--- config.mk ---
export PLATFORM = ihp-sg13g2
export DESIGN_NAME = mux_nway_reg_skid
export DESIGN_NICKNAME = d
export VERILOG_FILES = /design/src/rtl/mux_nway_reg_skid.sv
export SDC_FILE = /design/constraint.sdc
export NUM_CORES = 1
export LEC_CHECK = 0
export BUFFER_PORTS_ARGS = -buffer_cell sg13g2_buf_2
export CORE_ASPECT_RATIO = 1.4
export CORE_MARGIN = 22
export CORE_UTILIZATION = 47
export DETAILED_ROUTE_END_ITERATION = 8
export PLACE_DENSITY = 0.79
export SYNTH_ARGS = -nofsm -noshare
export SYNTH_HDL_FRONTEND = slang
export SYNTH_SLANG_ARGS = --single-unit
--- constraint.sdc ---
create_clock -name CLK -period 0.95 [get_ports CLK]
set_input_delay 0.0475 -clock CLK [delete_from_list [all_inputs] [get_ports CLK]]
set_output_delay 0.0475 -clock CLK [all_outputs]
set_load 0.005 [all_outputs]
--- src/rtl/mux_nway_reg_skid.sv ---
// N:1 operand mux with a registered output, valid/ready handshake and a 2-entry skid buffer.
// Optional MUX_SEL_ERR_EN: drop out-of-range beats and pulse SEL_ERR instead of passing them.
module mux_nway_reg_skid #(
  parameter int unsigned WIDTH  = 16,
  parameter int unsigned NUM_IN = 4,
  parameter int unsigned SEL_W  = 2
) (
  input  logic                    CLK,
  input  logic                    RST_N,
  input  logic [NUM_IN*WIDTH-1:0] D,
  input  logic [SEL_W-1:0]        S,
  input  logic                    IN_VALID,
  output logic                    IN_READY,
  output logic [WIDTH-1:0]        O,
  output logic [SEL_W-1:0]        O_SEL,
  output logic                    OUT_VALID,
  input  logic                    OUT_READY
`ifdef MUX_SEL_ERR_EN
  ,
  output logic                    SEL_ERR
`endif
);

  typedef enum logic [1:0] {StEmpty, StOne, StTwo} state_e;

  state_e            state_q, state_d;
  logic [WIDTH-1:0]  main_q, main_d, skid_q, skid_d;
  logic [SEL_W-1:0]  main_sel_q, main_sel_d, skid_sel_q, skid_sel_d;
  logic              in_ready_q;
  logic [WIDTH-1:0]  sel_data;
  logic              accept, store, transfer, out_valid;

  // Out-of-range selects fall through every compare and yield zero.
  always_comb begin
    sel_data = '0;
    for (int k = 0; k < int'(NUM_IN); k++) begin
      if (S == SEL_W'(k)) sel_data = D[k*WIDTH +: WIDTH];
    end
  end

  assign accept    = IN_VALID & in_ready_q;
  assign out_valid = (state_q != StEmpty);
  assign transfer  = out_valid & OUT_READY;

`ifdef MUX_SEL_ERR_EN
  logic sel_in_range;
  logic sel_err_q;
  assign sel_in_range = (32'(S) < NUM_IN);
  assign store        = accept & sel_in_range;

  always_ff @(posedge CLK or negedge RST_N) begin
    if (!RST_N) sel_err_q <= 1'b0;
    else        sel_err_q <= accept & ~sel_in_range;
  end
  assign SEL_ERR = sel_err_q;
`else
  assign store = accept;
`endif

  always_comb begin
    state_d    = state_q;
    main_d     = main_q;
    main_sel_d = main_sel_q;
    skid_d     = skid_q;
    skid_sel_d = skid_sel_q;
    unique case (state_q)
      StEmpty: begin
        if (store) begin
          state_d    = StOne;
          main_d     = sel_data;
          main_sel_d = S;
        end
      end
      StOne: begin
        if (store && transfer) begin
          main_d     = sel_data;
          main_sel_d = S;
        end else if (store) begin
          state_d    = StTwo;
          skid_d     = sel_data;
          skid_sel_d = S;
        end else if (transfer) begin
          state_d = StEmpty;
        end
      end
      StTwo: begin
        // IN_READY is low here, so only a drain of main is possible.
        if (transfer) begin
          state_d    = StOne;
          main_d     = skid_q;
          main_sel_d = skid_sel_q;
        end
      end
      default: state_d = StEmpty;
    endcase
  end

  always_ff @(posedge CLK or negedge RST_N) begin
    if (!RST_N) begin
      state_q    <= StEmpty;
      main_q     <= '0;
      main_sel_q <= '0;
      skid_q     <= '0;
      skid_sel_q <= '0;
      in_ready_q <= 1'b1;
    end else begin
      state_q    <= state_d;
      main_q     <= main_d;
      main_sel_q <= main_sel_d;
      skid_q     <= skid_d;
      skid_sel_q <= skid_sel_d;
      in_ready_q <= (state_d != StTwo);
    end
  end

  assign IN_READY  = in_ready_q;
  assign O         = main_q;
  assign O_SEL     = main_sel_q;
  assign OUT_VALID = out_valid;

endmodule
== Yosys cells after proc, flatten, opt, wreduce, memory -nomap -nowiden ==
Cells that the tools add are included.
Widths: inputs -> output; s select.
Operators by class
  equal/unequal tests: 9
  muxes and demuxes: 18
  bitwise logic cells: 3
  reductions and logical operators: 7
Operators with widths (number)
  $mux 16: 7
  $pmux 16 s3: 1
  $mux 2: 8
  $pmux 2 s3: 2
  $ne 2x2->1 const B: 4
  $eq 2x2->1 const B: 3
  $eq 2x1->1 const B: 2
  $logic_not 2->1: 2
  $reduce_and 4->1: 1
  $reduce_and 3->1: 1
  $reduce_bool 3->1: 1
  $and 1x1->1: 2
  $reduce_bool 2->1: 1
  $logic_and 1x1->1: 1
  $not 1->1: 1
Word-level totals
  register bits after elaboration: 39
  input port bits: 70
  output and inout port bits: 20

== Longest topological paths before layout ==
Gate-level depths: netlist of run 1.
  depth in word-level cells: 7
  depth in mapped cells: 7

== Worst setup path before layout of run 1 ==
Ideal clock, no wire load.
  path type: register to register
  from: register state_q[1]
  to: register main_q[0] (netlist: O[0])
  data arrival time: 0.861 ns
  data required time: 0.832 ns
  setup slack: -0.029 ns
  stages on the path, launching flop included: 8
  period minus slack after synthesis: 0.979 ns
  path through: dfrbpq_1 nand2b_1 buf_4 and2_1 buf_4 buf_8 a221oi_1 mux2_1
On the way
  cells in the longest elaborated chain, start to end: 5
  elaborated cells on any way between the ends: 12
  classes of those cells: eq/ne (5); mux (1); bitwise (1); reduce/logical (5)
Ends and longest elaborated chain
  start, declared: RTL line 26  | state_e state_q, state_d;
  start signal, assigned: RTL line 100  | state_q <= StEmpty;
  start signal, assigned: RTL line 107  | state_q <= state_d;
  $reduce_bool 2->1: RTL line 42  | assign out_valid = (state_q != StEmpty);
  $and 1x1->1: RTL line 43  | assign transfer = out_valid & OUT_READY;
  $logic_and 1x1->1: RTL line 75  | if (store && transfer) begin
  $ne 2x2->1 (no line)
  $reduce_and 4->1 (no line)
  end signal, assigned: RTL line 108  | main_q <= main_d;
  end, declared: RTL line 27  | logic [WIDTH-1:0] main_q, main_d, skid_q, skid_d;
Several ways; a longest one is shown, not always the timed one.
A chain may end at the register's enable or synchronous reset.

== Worst setup path after layout of run 1 ==
  from: register state_q[1]
  to: register main_q[13] (netlist: O[13])
Same word-level chain as after synthesis.

==> impl_results.md, run 1 <==
* WP data required at 1.06 ns
* H-tree Lvls at 3
* Cell area after synthesis at 0.00438 mm²
* Drt wl/cell at 26.2 µm
* Area grow syn2layout at 31.9%
* Worst setup margin at -0.0563 ns
* Status: finished, violations left
* Ys Warns at 1
* DRT Pass-1 Iters at 4
* Layout Nets at 468
* Hold slack at 0.0705 ns
* Global-route wire length before repair at 15600 µm
* Unrepaired setup endpoints after global routing: yes
* Worst EP arrival at 1.12 ns
* Commonest non-fill, non-tap cell in the layout: buf_2
* Final WL at 10600 µm
* Number of fill cells at 479
* Synth Instances at 260
* Final GP Congestion at 0.573
* Finished layout cell area at 0.00578 mm²
* Critical path endpoint category: flip-flop
* Synth Net Count at 330
* CTS clk-pin slew, worst paths at 0.04 ns
* Worst skew pair latency at 0.23 ns
* WS Path Type: flip-flop to flip-flop
* Gr ovfl total at 0
* Dominant synthesized flop cell: dfrbpq_1
* #FFs+latches synth at 39
* Clk sink count at 39
* CTS tree: done
* Initial DRC count at 143
* Vias/cell at 5.66
* Starting Density at 47.6%
* Core Area at 0.00920 mm²
* CTS Root Cell: buf_4
* Hold Vio Cnt, Final at 0
* Die Wd at 126 µm
* Number of top-level pins at 90
* Setup violations, final at 36
* Pwr/cell area at 1100 mW/mm²
* Total leakage power at 255 nW
* Max-cap viol count at 0
* Number of antenna violations at the first check in global routing at 0
* DPL Wire Length at 8490 µm
* GRT Total Usage at 7.32%
* Well tap count at 0
* Largest net degree at the start of global routing at 9
* Worst Skew at 0.00721 ns
* Syn Area/Cell at 16.8 µm²
* Crit-path max FO at 8
* Via count at 2281
* Hold buffers post-CTS at 0
* # port buffers at 89
* CTS max path bufs at 2
* Fmax at 0.994 GHz
* FP Rows at 30
* DRT antenna net count at 0
* Ratio of cells with drive above 1 in the final layout at 32.8%
* Final Cycle Share at 106%
* Slew Viols, Final at 0
* Max VDD drop at 6190 µV
* DP Area at 0.00541 mm²
* Worst-Margin Slew at 0.191 ns
* Total die area at 0.0199 mm²
* Hold Crit Class: input pin to asynchronous set/reset pin
* Sequential area share after synthesis at 43.6%
* Failing checks: negative setup slack
* Most frequent cells in the layout: 96 x buf_2, 39 x buf_1, 37 x dfrbpq_1, 37 x mux2_1, 33 x o21ai_1
* Residual DRC at 0
* Pins over their fanout limit at 0
* CTS Buf Count at 9
* Number of global-route vias before repair at 2300
* Diodes inserted at 0
* Worst Setup Start Kind: flip-flop
* Rel. slew slack at 92.4%
* Die height at 158 µm
* Post-synth cell types at 25
* Final min period at 1.01 ns
-- critical path: stages, from the launching register on --
cell and delay [ns]:
dfrbpq_2 0.24, nor2b_2 0.15, nor2_2 0.06, buf_2 0.11, a221oi_1 0.19, mux2_1 0.14
-- through the flow --
step	TNS [ns]	cells	worst slack (ns)	power, mW	util [%]
floorplan	-0.000990	260	-0.000990	4.69	-
global placement	-0.0211	374	-0.0180	5.35	58.8
detailed placement	-0.0556	374	-0.0203	5.41	58.8
CTS	-0.00642	392	-0.00489	6.28	61.5
global route	-2.92	403	-0.115	6.64	62.8
finish	-1.03	403	-0.0563	6.34	62.8
-- layer usage --
metal   routed length [µm]  vias to the layer above  track usage (%)
Metal5                   0                        -                0
Metal4                 394                        0           0.0493
Metal3                3890                       56             9.60
Metal2                6270                      995             21.3
Metal1                   -                     1230                -
-- power by group --
part	switching (mW)	total (mW)	internal, mW
Combinational	0.726	1.94	1.22
Sequential	0.297	3.59	3.30
Clock	0.387	0.808	0.421
Total	1.41	6.34	4.93
-- path summary, 6_finish.rpt --
kind,from,endpoint,slack (ns),depth (start not counted)
min in group CLK,OUT_READY,state_q[1],0.12,3
worst max register to register,state_q[1],O[13],-0.06,5
max in group asynchronous,RST_N,skid_q[10],0.61,2
worst min register to register,O[10],O[10],0.32,1
worst min-delay path,RST_N,state_q[1],0.07,1
worst max-delay path,state_q[1],O[13],-0.06,5
-- cell families (layout without fill, tap and decap cells) --
kind of cell | Yosys count | after routing | synth area share, %
compound gates | 70 | 70 | 16.9
buf+inv | 23 | 166 | 6.42
flops | 39 | 39 | 43.6
mux | 37 | 37 | 15.3
simple gates | 91 | 91 | 17.8
-- flip-flops by register name, summed over array words and instances (netlist names) --
| register | count |
|---|---|
| O | 16 |
| skid_q | 16 |
| O_SEL | 2 |
| skid_sel_q | 2 |
| state_q | 2 |
| IN_READY | 1 |
-- cell type report --
cell class	count	area, µm²	share of cell area [%]
flip-flops and latches	39	1910	33.1
repair buffers	147	1460	25.3
multi-input cells	198	2210	38.2
clock inverters	1	5.44	0.0942
clock buffers	15	174	3.01
inverters	3	16.3	0.283
-- synth_stat cells, types with 2 or more instances --
library cell	count	area share (%)
a21oi_1	17	3.5
nor2b_1	32	6.6
mux2_1	37	15
o21ai_1	33	6.8
buf_4	3	0.99
inv_1	3	0.37
buf_8	3	1.6
a21o_1	3	0.87
nor2_1	32	5.3
or2_1	2	0.41
buf_2	6	1.2
and2_1	17	3.5
buf_1	7	1.2
dfrbpq_1	39	44
a221oi_1	16	5.3
-- repair_timing --
item,4_1_cts,5_1_grt
setup endpoints to repair,28,34
resized for setup,12,7
pin swaps,5,4
setup buffers,2,11
No activity file was read; power rests on OpenSTA's default activity.
==> inputs of run 2 (changes only) <==
- PLACE_DENSITY: 0.79 -> 0.87
==> impl_results.md, run 2 (synthesis gave the netlist of run 1 again) <==
* Setup_tns at -1.03 ns
* Max incr delay on CP at 0.18 ns
* CTS Buf Count at 9
* DR WL Metal4 at 358 µm
* Total die area at 0.0199 mm²
* Power, Total at 6.48 mW
* Worst-Margin Slew at 0.223 ns
* Fmax at 0.978 GHz
* Crit path max-delay family: compound AO/OA/AOI/OAI gates
* Sw Share at 22.4%
* Power share of the clock group at 12.6%
* Unrepaired setup endpoints after global routing: yes
* DP Area at 0.00542 mm²
* DPL Wire Length at 8540 µm
* Final WL at 10600 µm
* Worst setup margin at -0.0722 ns
* CTS clk-pin slew, worst paths at 0.05 ns
* Crit-path max FO at 5
* Pins over their fanout limit at 0
* Finished layout cell area at 0.00580 mm²
* CTS tree: done
* Ratio of cells with drive above 1 in the final layout at 33.3%
* Net switching power at 1.45 mW
* Die Wd at 126 µm
* CTS Root Cell: buf_4
* Status: finished, violations left
* Core Area at 0.00920 mm²
* Number of fill cells at 464
* Hold slack at 0.0534 ns
* Number of global-route vias before repair at 2450
* Worst Setup Start Kind: flip-flop
* WP data required at 1.05 ns
* Via count at 2388
* Gr ovfl total at 0
* Crit-path cells: nand2b_2, o21ai_1, a21oi_2, buf_2, buf_8, mux2_1
* Failing checks: negative setup slack
* DRT Pass-1 Iters at 4
* WS Path Type: flip-flop to flip-flop
* Pre-CTS setup slack at -0.0831 ns
* Commonest non-fill, non-tap cell in the layout: buf_2
* Initial DRC count at 149
* Drt wl/cell at 26.4 µm
* Hold buffers post-CTS at 0
* Total leakage power at 258 nW
* Final GP Congestion at 0.535
* Final core occ at 63.1%
* Clk sink count at 39
* Final Cycle Share at 108%
* Worst Skew at 0.0126 ns
* Pint at 5.03 mW
* Hold Vio Cnt, Final at 0
* CTS max path bufs at 2
* Placed cell count at 374
* Layout Nets at 465
* Slew Viols, Final at 0
* Vias/cell at 5.97
* Max-cap viol count at 0
* Final min period at 1.02 ns
* Most frequent cells in the layout: 100 x buf_2, 37 x dfrbpq_1, 37 x mux2_1
* CP Buf/Inv Count at 2
* Power share of the combinational group at 32.3%
* # port buffers at 89
* FP Rows at 30
* Worst EP arrival at 1.13 ns
* Starting Density at 47.6%
* GRT Total Usage at 7.57%
* H-tree Lvls at 3
* Metal3 WL at 4170 µm
* Number of antenna violations at the first check in global routing at 0
* Residual DRC at 0
* Global-route wire length before repair at 16200 µm
* Sequential share of power at 55.0%
* Worst skew pair latency at 0.23 ns
* Area grow syn2layout at 32.5%
* Non-Filler Instances at 400
* Largest net degree at the start of global routing at 9
* DRT Metal2 WL at 6040 µm
* Rel. slew slack at 91.1%
* Setup violations, final at 21
* Max VDD drop at 9300 µV
* Pwr/cell area at 1120 mW/mm²
* Die height at 158 µm
* Hold Crit Class: input pin to asynchronous set/reset pin
* Well tap count at 0
* Diodes inserted at 0
* DRT antenna net count at 0
* Slowest-stage cell, CP: dfrbpq_1
* Number of top-level pins at 90
* Critical path endpoint category: flip-flop
[run 2: changes by cell type in the layout (fill, tap and decap cells not counted), moves of 2 or more]
cell,delta
buf_1,-6
buf_2,+4
buf_16,+2
buf_4,-2
[run 2: timing repair]
| action | 4_1_cts | 5_1_grt |
|---|---|---|
| resized for setup | 5 | 11 |
| hold endpoints to repair | 0 | 0 |
| endpoints found under the setup margin | 35 | 37 |
| pin swaps | 2 | 2 |
| setup buffers | 6 | 4 |
[run 2: layout make-up]
cell class / instances / area, µm² / share of cell area [%]
multi-input combinational: 198 / 2200 / 37.9
sequential: 39 / 1910 / 33.0
timing repair buffer: 144 / 1490 / 25.7
clock buffer: 15 / 174 / 3.00
inverter: 3 / 16.3 / 0.281
clock inverter: 1 / 5.44 / 0.0938
[run 2: path summary, 6_finish.rpt]
kind,startpoint,endpoint,slack (ns),depth (start not counted)
worst max-delay path,IN_READY,O[15],-0.07,6
worst max register to register,IN_READY,O[15],-0.07,6
max in group asynchronous,RST_N,O[3],0.43,4
worst min-delay path,RST_N,skid_q[6],0.05,1
min in group CLK,OUT_READY,IN_READY,0.12,3
worst min register to register,O_SEL[1],O_SEL[1],0.32,1
[run 2: per-layer routing]
layer,GRT usage [%],share of wire [%],vias to the layer above
Metal3,10.0,39,76
Metal4,0.469,3.4,0
Metal2,21.5,57,1093
Metal1,-,-,1219
Metal5,0,0,-
[run 2: power groups by stage]
stage          clock network (mW)  registers [mW]  logic [mW]
3_3_place_gp                    0            3.58        1.77
3_5_place_dp                    0            3.59        1.84
5_1_grt                     0.892            3.62        2.26
2_1_floorplan                   0            3.53        1.16
6_report                    0.818            3.56        2.10
4_1_cts                     0.829            3.57        1.92
[run 2: worst register-to-register path: stages, from the launching register on]
cell	delay, ns
dfrbpq_1	0.18
nand2b_2	0.13
o21ai_1	0.14
a21oi_2	0.11
buf_2	0.12
buf_8	0.09
mux2_1	0.13
==> inputs of run 3 (changes only) <==
- ABC_AREA: default -> 1
- CORE_MARGIN: 22 -> 18
==> impl_results.md, run 3 <==
* Status: finished clean
* Worst-Margin Slew at 0.235 ns
* Cell area after synthesis at 0.00435 mm²
* Total leakage power at 241 nW
* Post-synth cell types at 16
* CTS max path bufs at 2
* Ratio of cells with drive above 1 in the final layout at 30.7%
* DRT Pass-1 Iters at 4
* Post-synth top area share at 43.9%
* Largest net degree at the start of global routing at 9
* Most used cell, CP: nand2_2
* Worst setup margin at 0.0553 ns
* Worst Setup Start Kind: flip-flop
* Rel. slew slack at 90.6%
* Initial DRC count at 155
* Residual DRC at 0
* Fmax at 1.12 GHz
* Worst skew pair latency at 0.22 ns
* Top cells by area, synth: dfrbpq_1 44%, nand2_1 19%, nand3_1 9.0%, nor2_1 8.5%, a21oi_1 7.1%
* Global-route wire length before repair at 14900 µm
* Pre-CTS setup slack at 0.0208 ns
* Gr ovfl total at 0
* Drt wl/cell at 20.8 µm
* Hold slack at 0.0304 ns
* Commonest non-fill, non-tap cell in the layout: nand2_1
* #FFs+latches synth at 39
* DRT Metal2 WL at 5050 µm
* Synth Net Count at 404
* Worst Skew at 0.00482 ns
* Area grow syn2layout at 26.8%
* Hold Crit Class: input pin to flip-flop
* Hold Crit Endpoint: state_q[1]
* Number of top-level pins at 90
* Crit-path cells: inv_2, nor2_2, inv_2, nand2_2, nand2_2, inv_4, buf_4, nand2_2, nand2_1
* WP data required at 1.05 ns
* Ys Warns at 1
* Hold Vio Cnt, Final at 0
* Final min period at 0.895 ns
* Die Wd at 117 µm
* Max incr delay on CP at 0.18 ns
* Number of fill cells at 484
* FP Rows at 29
* Syn Area/Cell at 13.0 µm²
* CTS Root Cell: buf_4
* Crit-path max FO at 8
* DR WL Metal4 at 336 µm
* Unrepaired setup endpoints after global routing: yes
* Flop2flop setup slack at 0.06 ns
* WS Path Type: flip-flop to flip-flop
* Final GP Congestion at 0.580
* Critical path endpoint category: flip-flop
* Top-count cell post-synth: nand2_1
* Slowest-stage cell, CP: dfrbpq_1
* Well tap count at 0
* Max VDD drop at 10900 µV
* Number of antenna violations at the first check in global routing at 0
* CTS Buf Count at 9
* Layout Nets at 530
* Metal3 WL at 4160 µm
* Setup violations, final at 0
* Worst R2R Path Depth at 9
* Number of global-route vias before repair at 2474
* Worst EP arrival at 0.99 ns
* Diodes inserted at 0
* Hold Path Stages at 2
* Dominant synthesized flop cell: dfrbpq_1
* Hold wc startpoint: OUT_READY
* Most frequent cells in the layout: 114 x nand2_1, 99 x buf_2, 51 x nor2_1
* Core Area at 0.00884 mm²
* Sequential area share after synthesis at 43.9%
* DRT antenna net count at 0
* Worst r2r dst: O[4]
* Area leader, netlist: dfrbpq_1
* Synth Instances at 334
* Pins over their fanout limit at 0
* Total die area at 0.0176 mm²
* Slew Viols, Final at 0
* Final Cycle Share at 94.2%
* Pwr/cell area at 1040 mW/mm²
* CTS clk-pin slew, worst paths at 0.04 ns
* # port buffers at 89
* Starting Density at 49.2%
* Reg2reg start: state_q[0]
* Via count at 2494
* GRT Total Usage at 7.69%
* Clk sink count at 39
* Commonest cells in the netlist: 115 x nand2_1, 51 x nor2_1, 43 x nand3_1
* H-tree Lvls at 3
* Vias/cell at 5.43
* Die height at 150 µm
* Max-cap viol count at 0
* CTS tree: done
* Final WL at 9540 µm
* Power, Total at 5.72 mW
* DPL Wire Length at 8010 µm
## run 3: cell families (layout without fill, tap and decap cells)
kind of cell	after synthesis	count (layout)	share of synthesized area, %
DFF	39	39	43.9
buffers and inverters	30	155	7.04
and+or+nand+nor	224	224	40.5
AOI/OAI and AO/OA	41	41	8.55
## run 3: how the worst max path moves through the flow
stage | startpoint | endpoint | slack (ns) | cells after the start
floorplan | state_q[1] | O[0] | 0.11 | 7
global placement | state_q[1] | O[1] | 0.07 | 5
detailed placement | state_q[1] | O[4] | 0.02 | 6
CTS | state_q[1] | O[4] | 0.003 | 6
global route | state_q[0] | O[10] | -0.01 | 9
finish | state_q[0] | O[4] | 0.06 | 9
## run 3: layout make-up
type                            count  area (µm²)  area share, %
Clock buffer                        9         131           2.37
Inverter                            9        70.8           1.28
Timing Repair Buffer              136        1260           22.8
Multi-Input combinational cell    265        2140           38.8
Sequential cell                    39        1910           34.7
Clock inverter                      1        5.44         0.0986
## run 3: where the power goes
part	internal (mW)	switching (mW)
Combinational	0.734	0.757
Sequential	3.27	0.268
Clock	0.350	0.341
## run 3: per-layer routing
| metal | up-vias | global-route usage, % | part of all wire [%] |
|---|---|---|---|
| Metal4 | 0 | 0.167 | 3.5 |
| Metal1 | 1350 | - | - |
| Metal2 | 1092 | 20.7 | 53 |
| Metal3 | 52 | 11.3 | 44 |
| Metal5 | - | 0 | 0 |
## run 3: worst max-delay path: cells and delay by family (launching register included)
kind | cells | cell delay (ns)
buf+inv | 4 | 0.27
flops | 1 | 0.18
simple gates | 5 | 0.33
## run 3: repair_timing
item / in CTS / in global routing
gates resized for setup: 0 / 13
pin swaps: 1 / 5
gates cloned: 0 / 0
setup buffers: 1 / 1
setup endpoints to repair: 4 / 23
hold buffers: 0 / 0
## run 3: per-stage QoR
stage               instance area [µm²]  utilization (%)  TNS [ns]  instances
floorplan                          4350                -         0        334
global placement                   5320             60.2         0        447
detailed placement                 5320             60.2         0        447
CTS                                5470             61.9         0        458
global route                       5520             62.4   -0.0438        459
finish                             5520             62.4         0        459
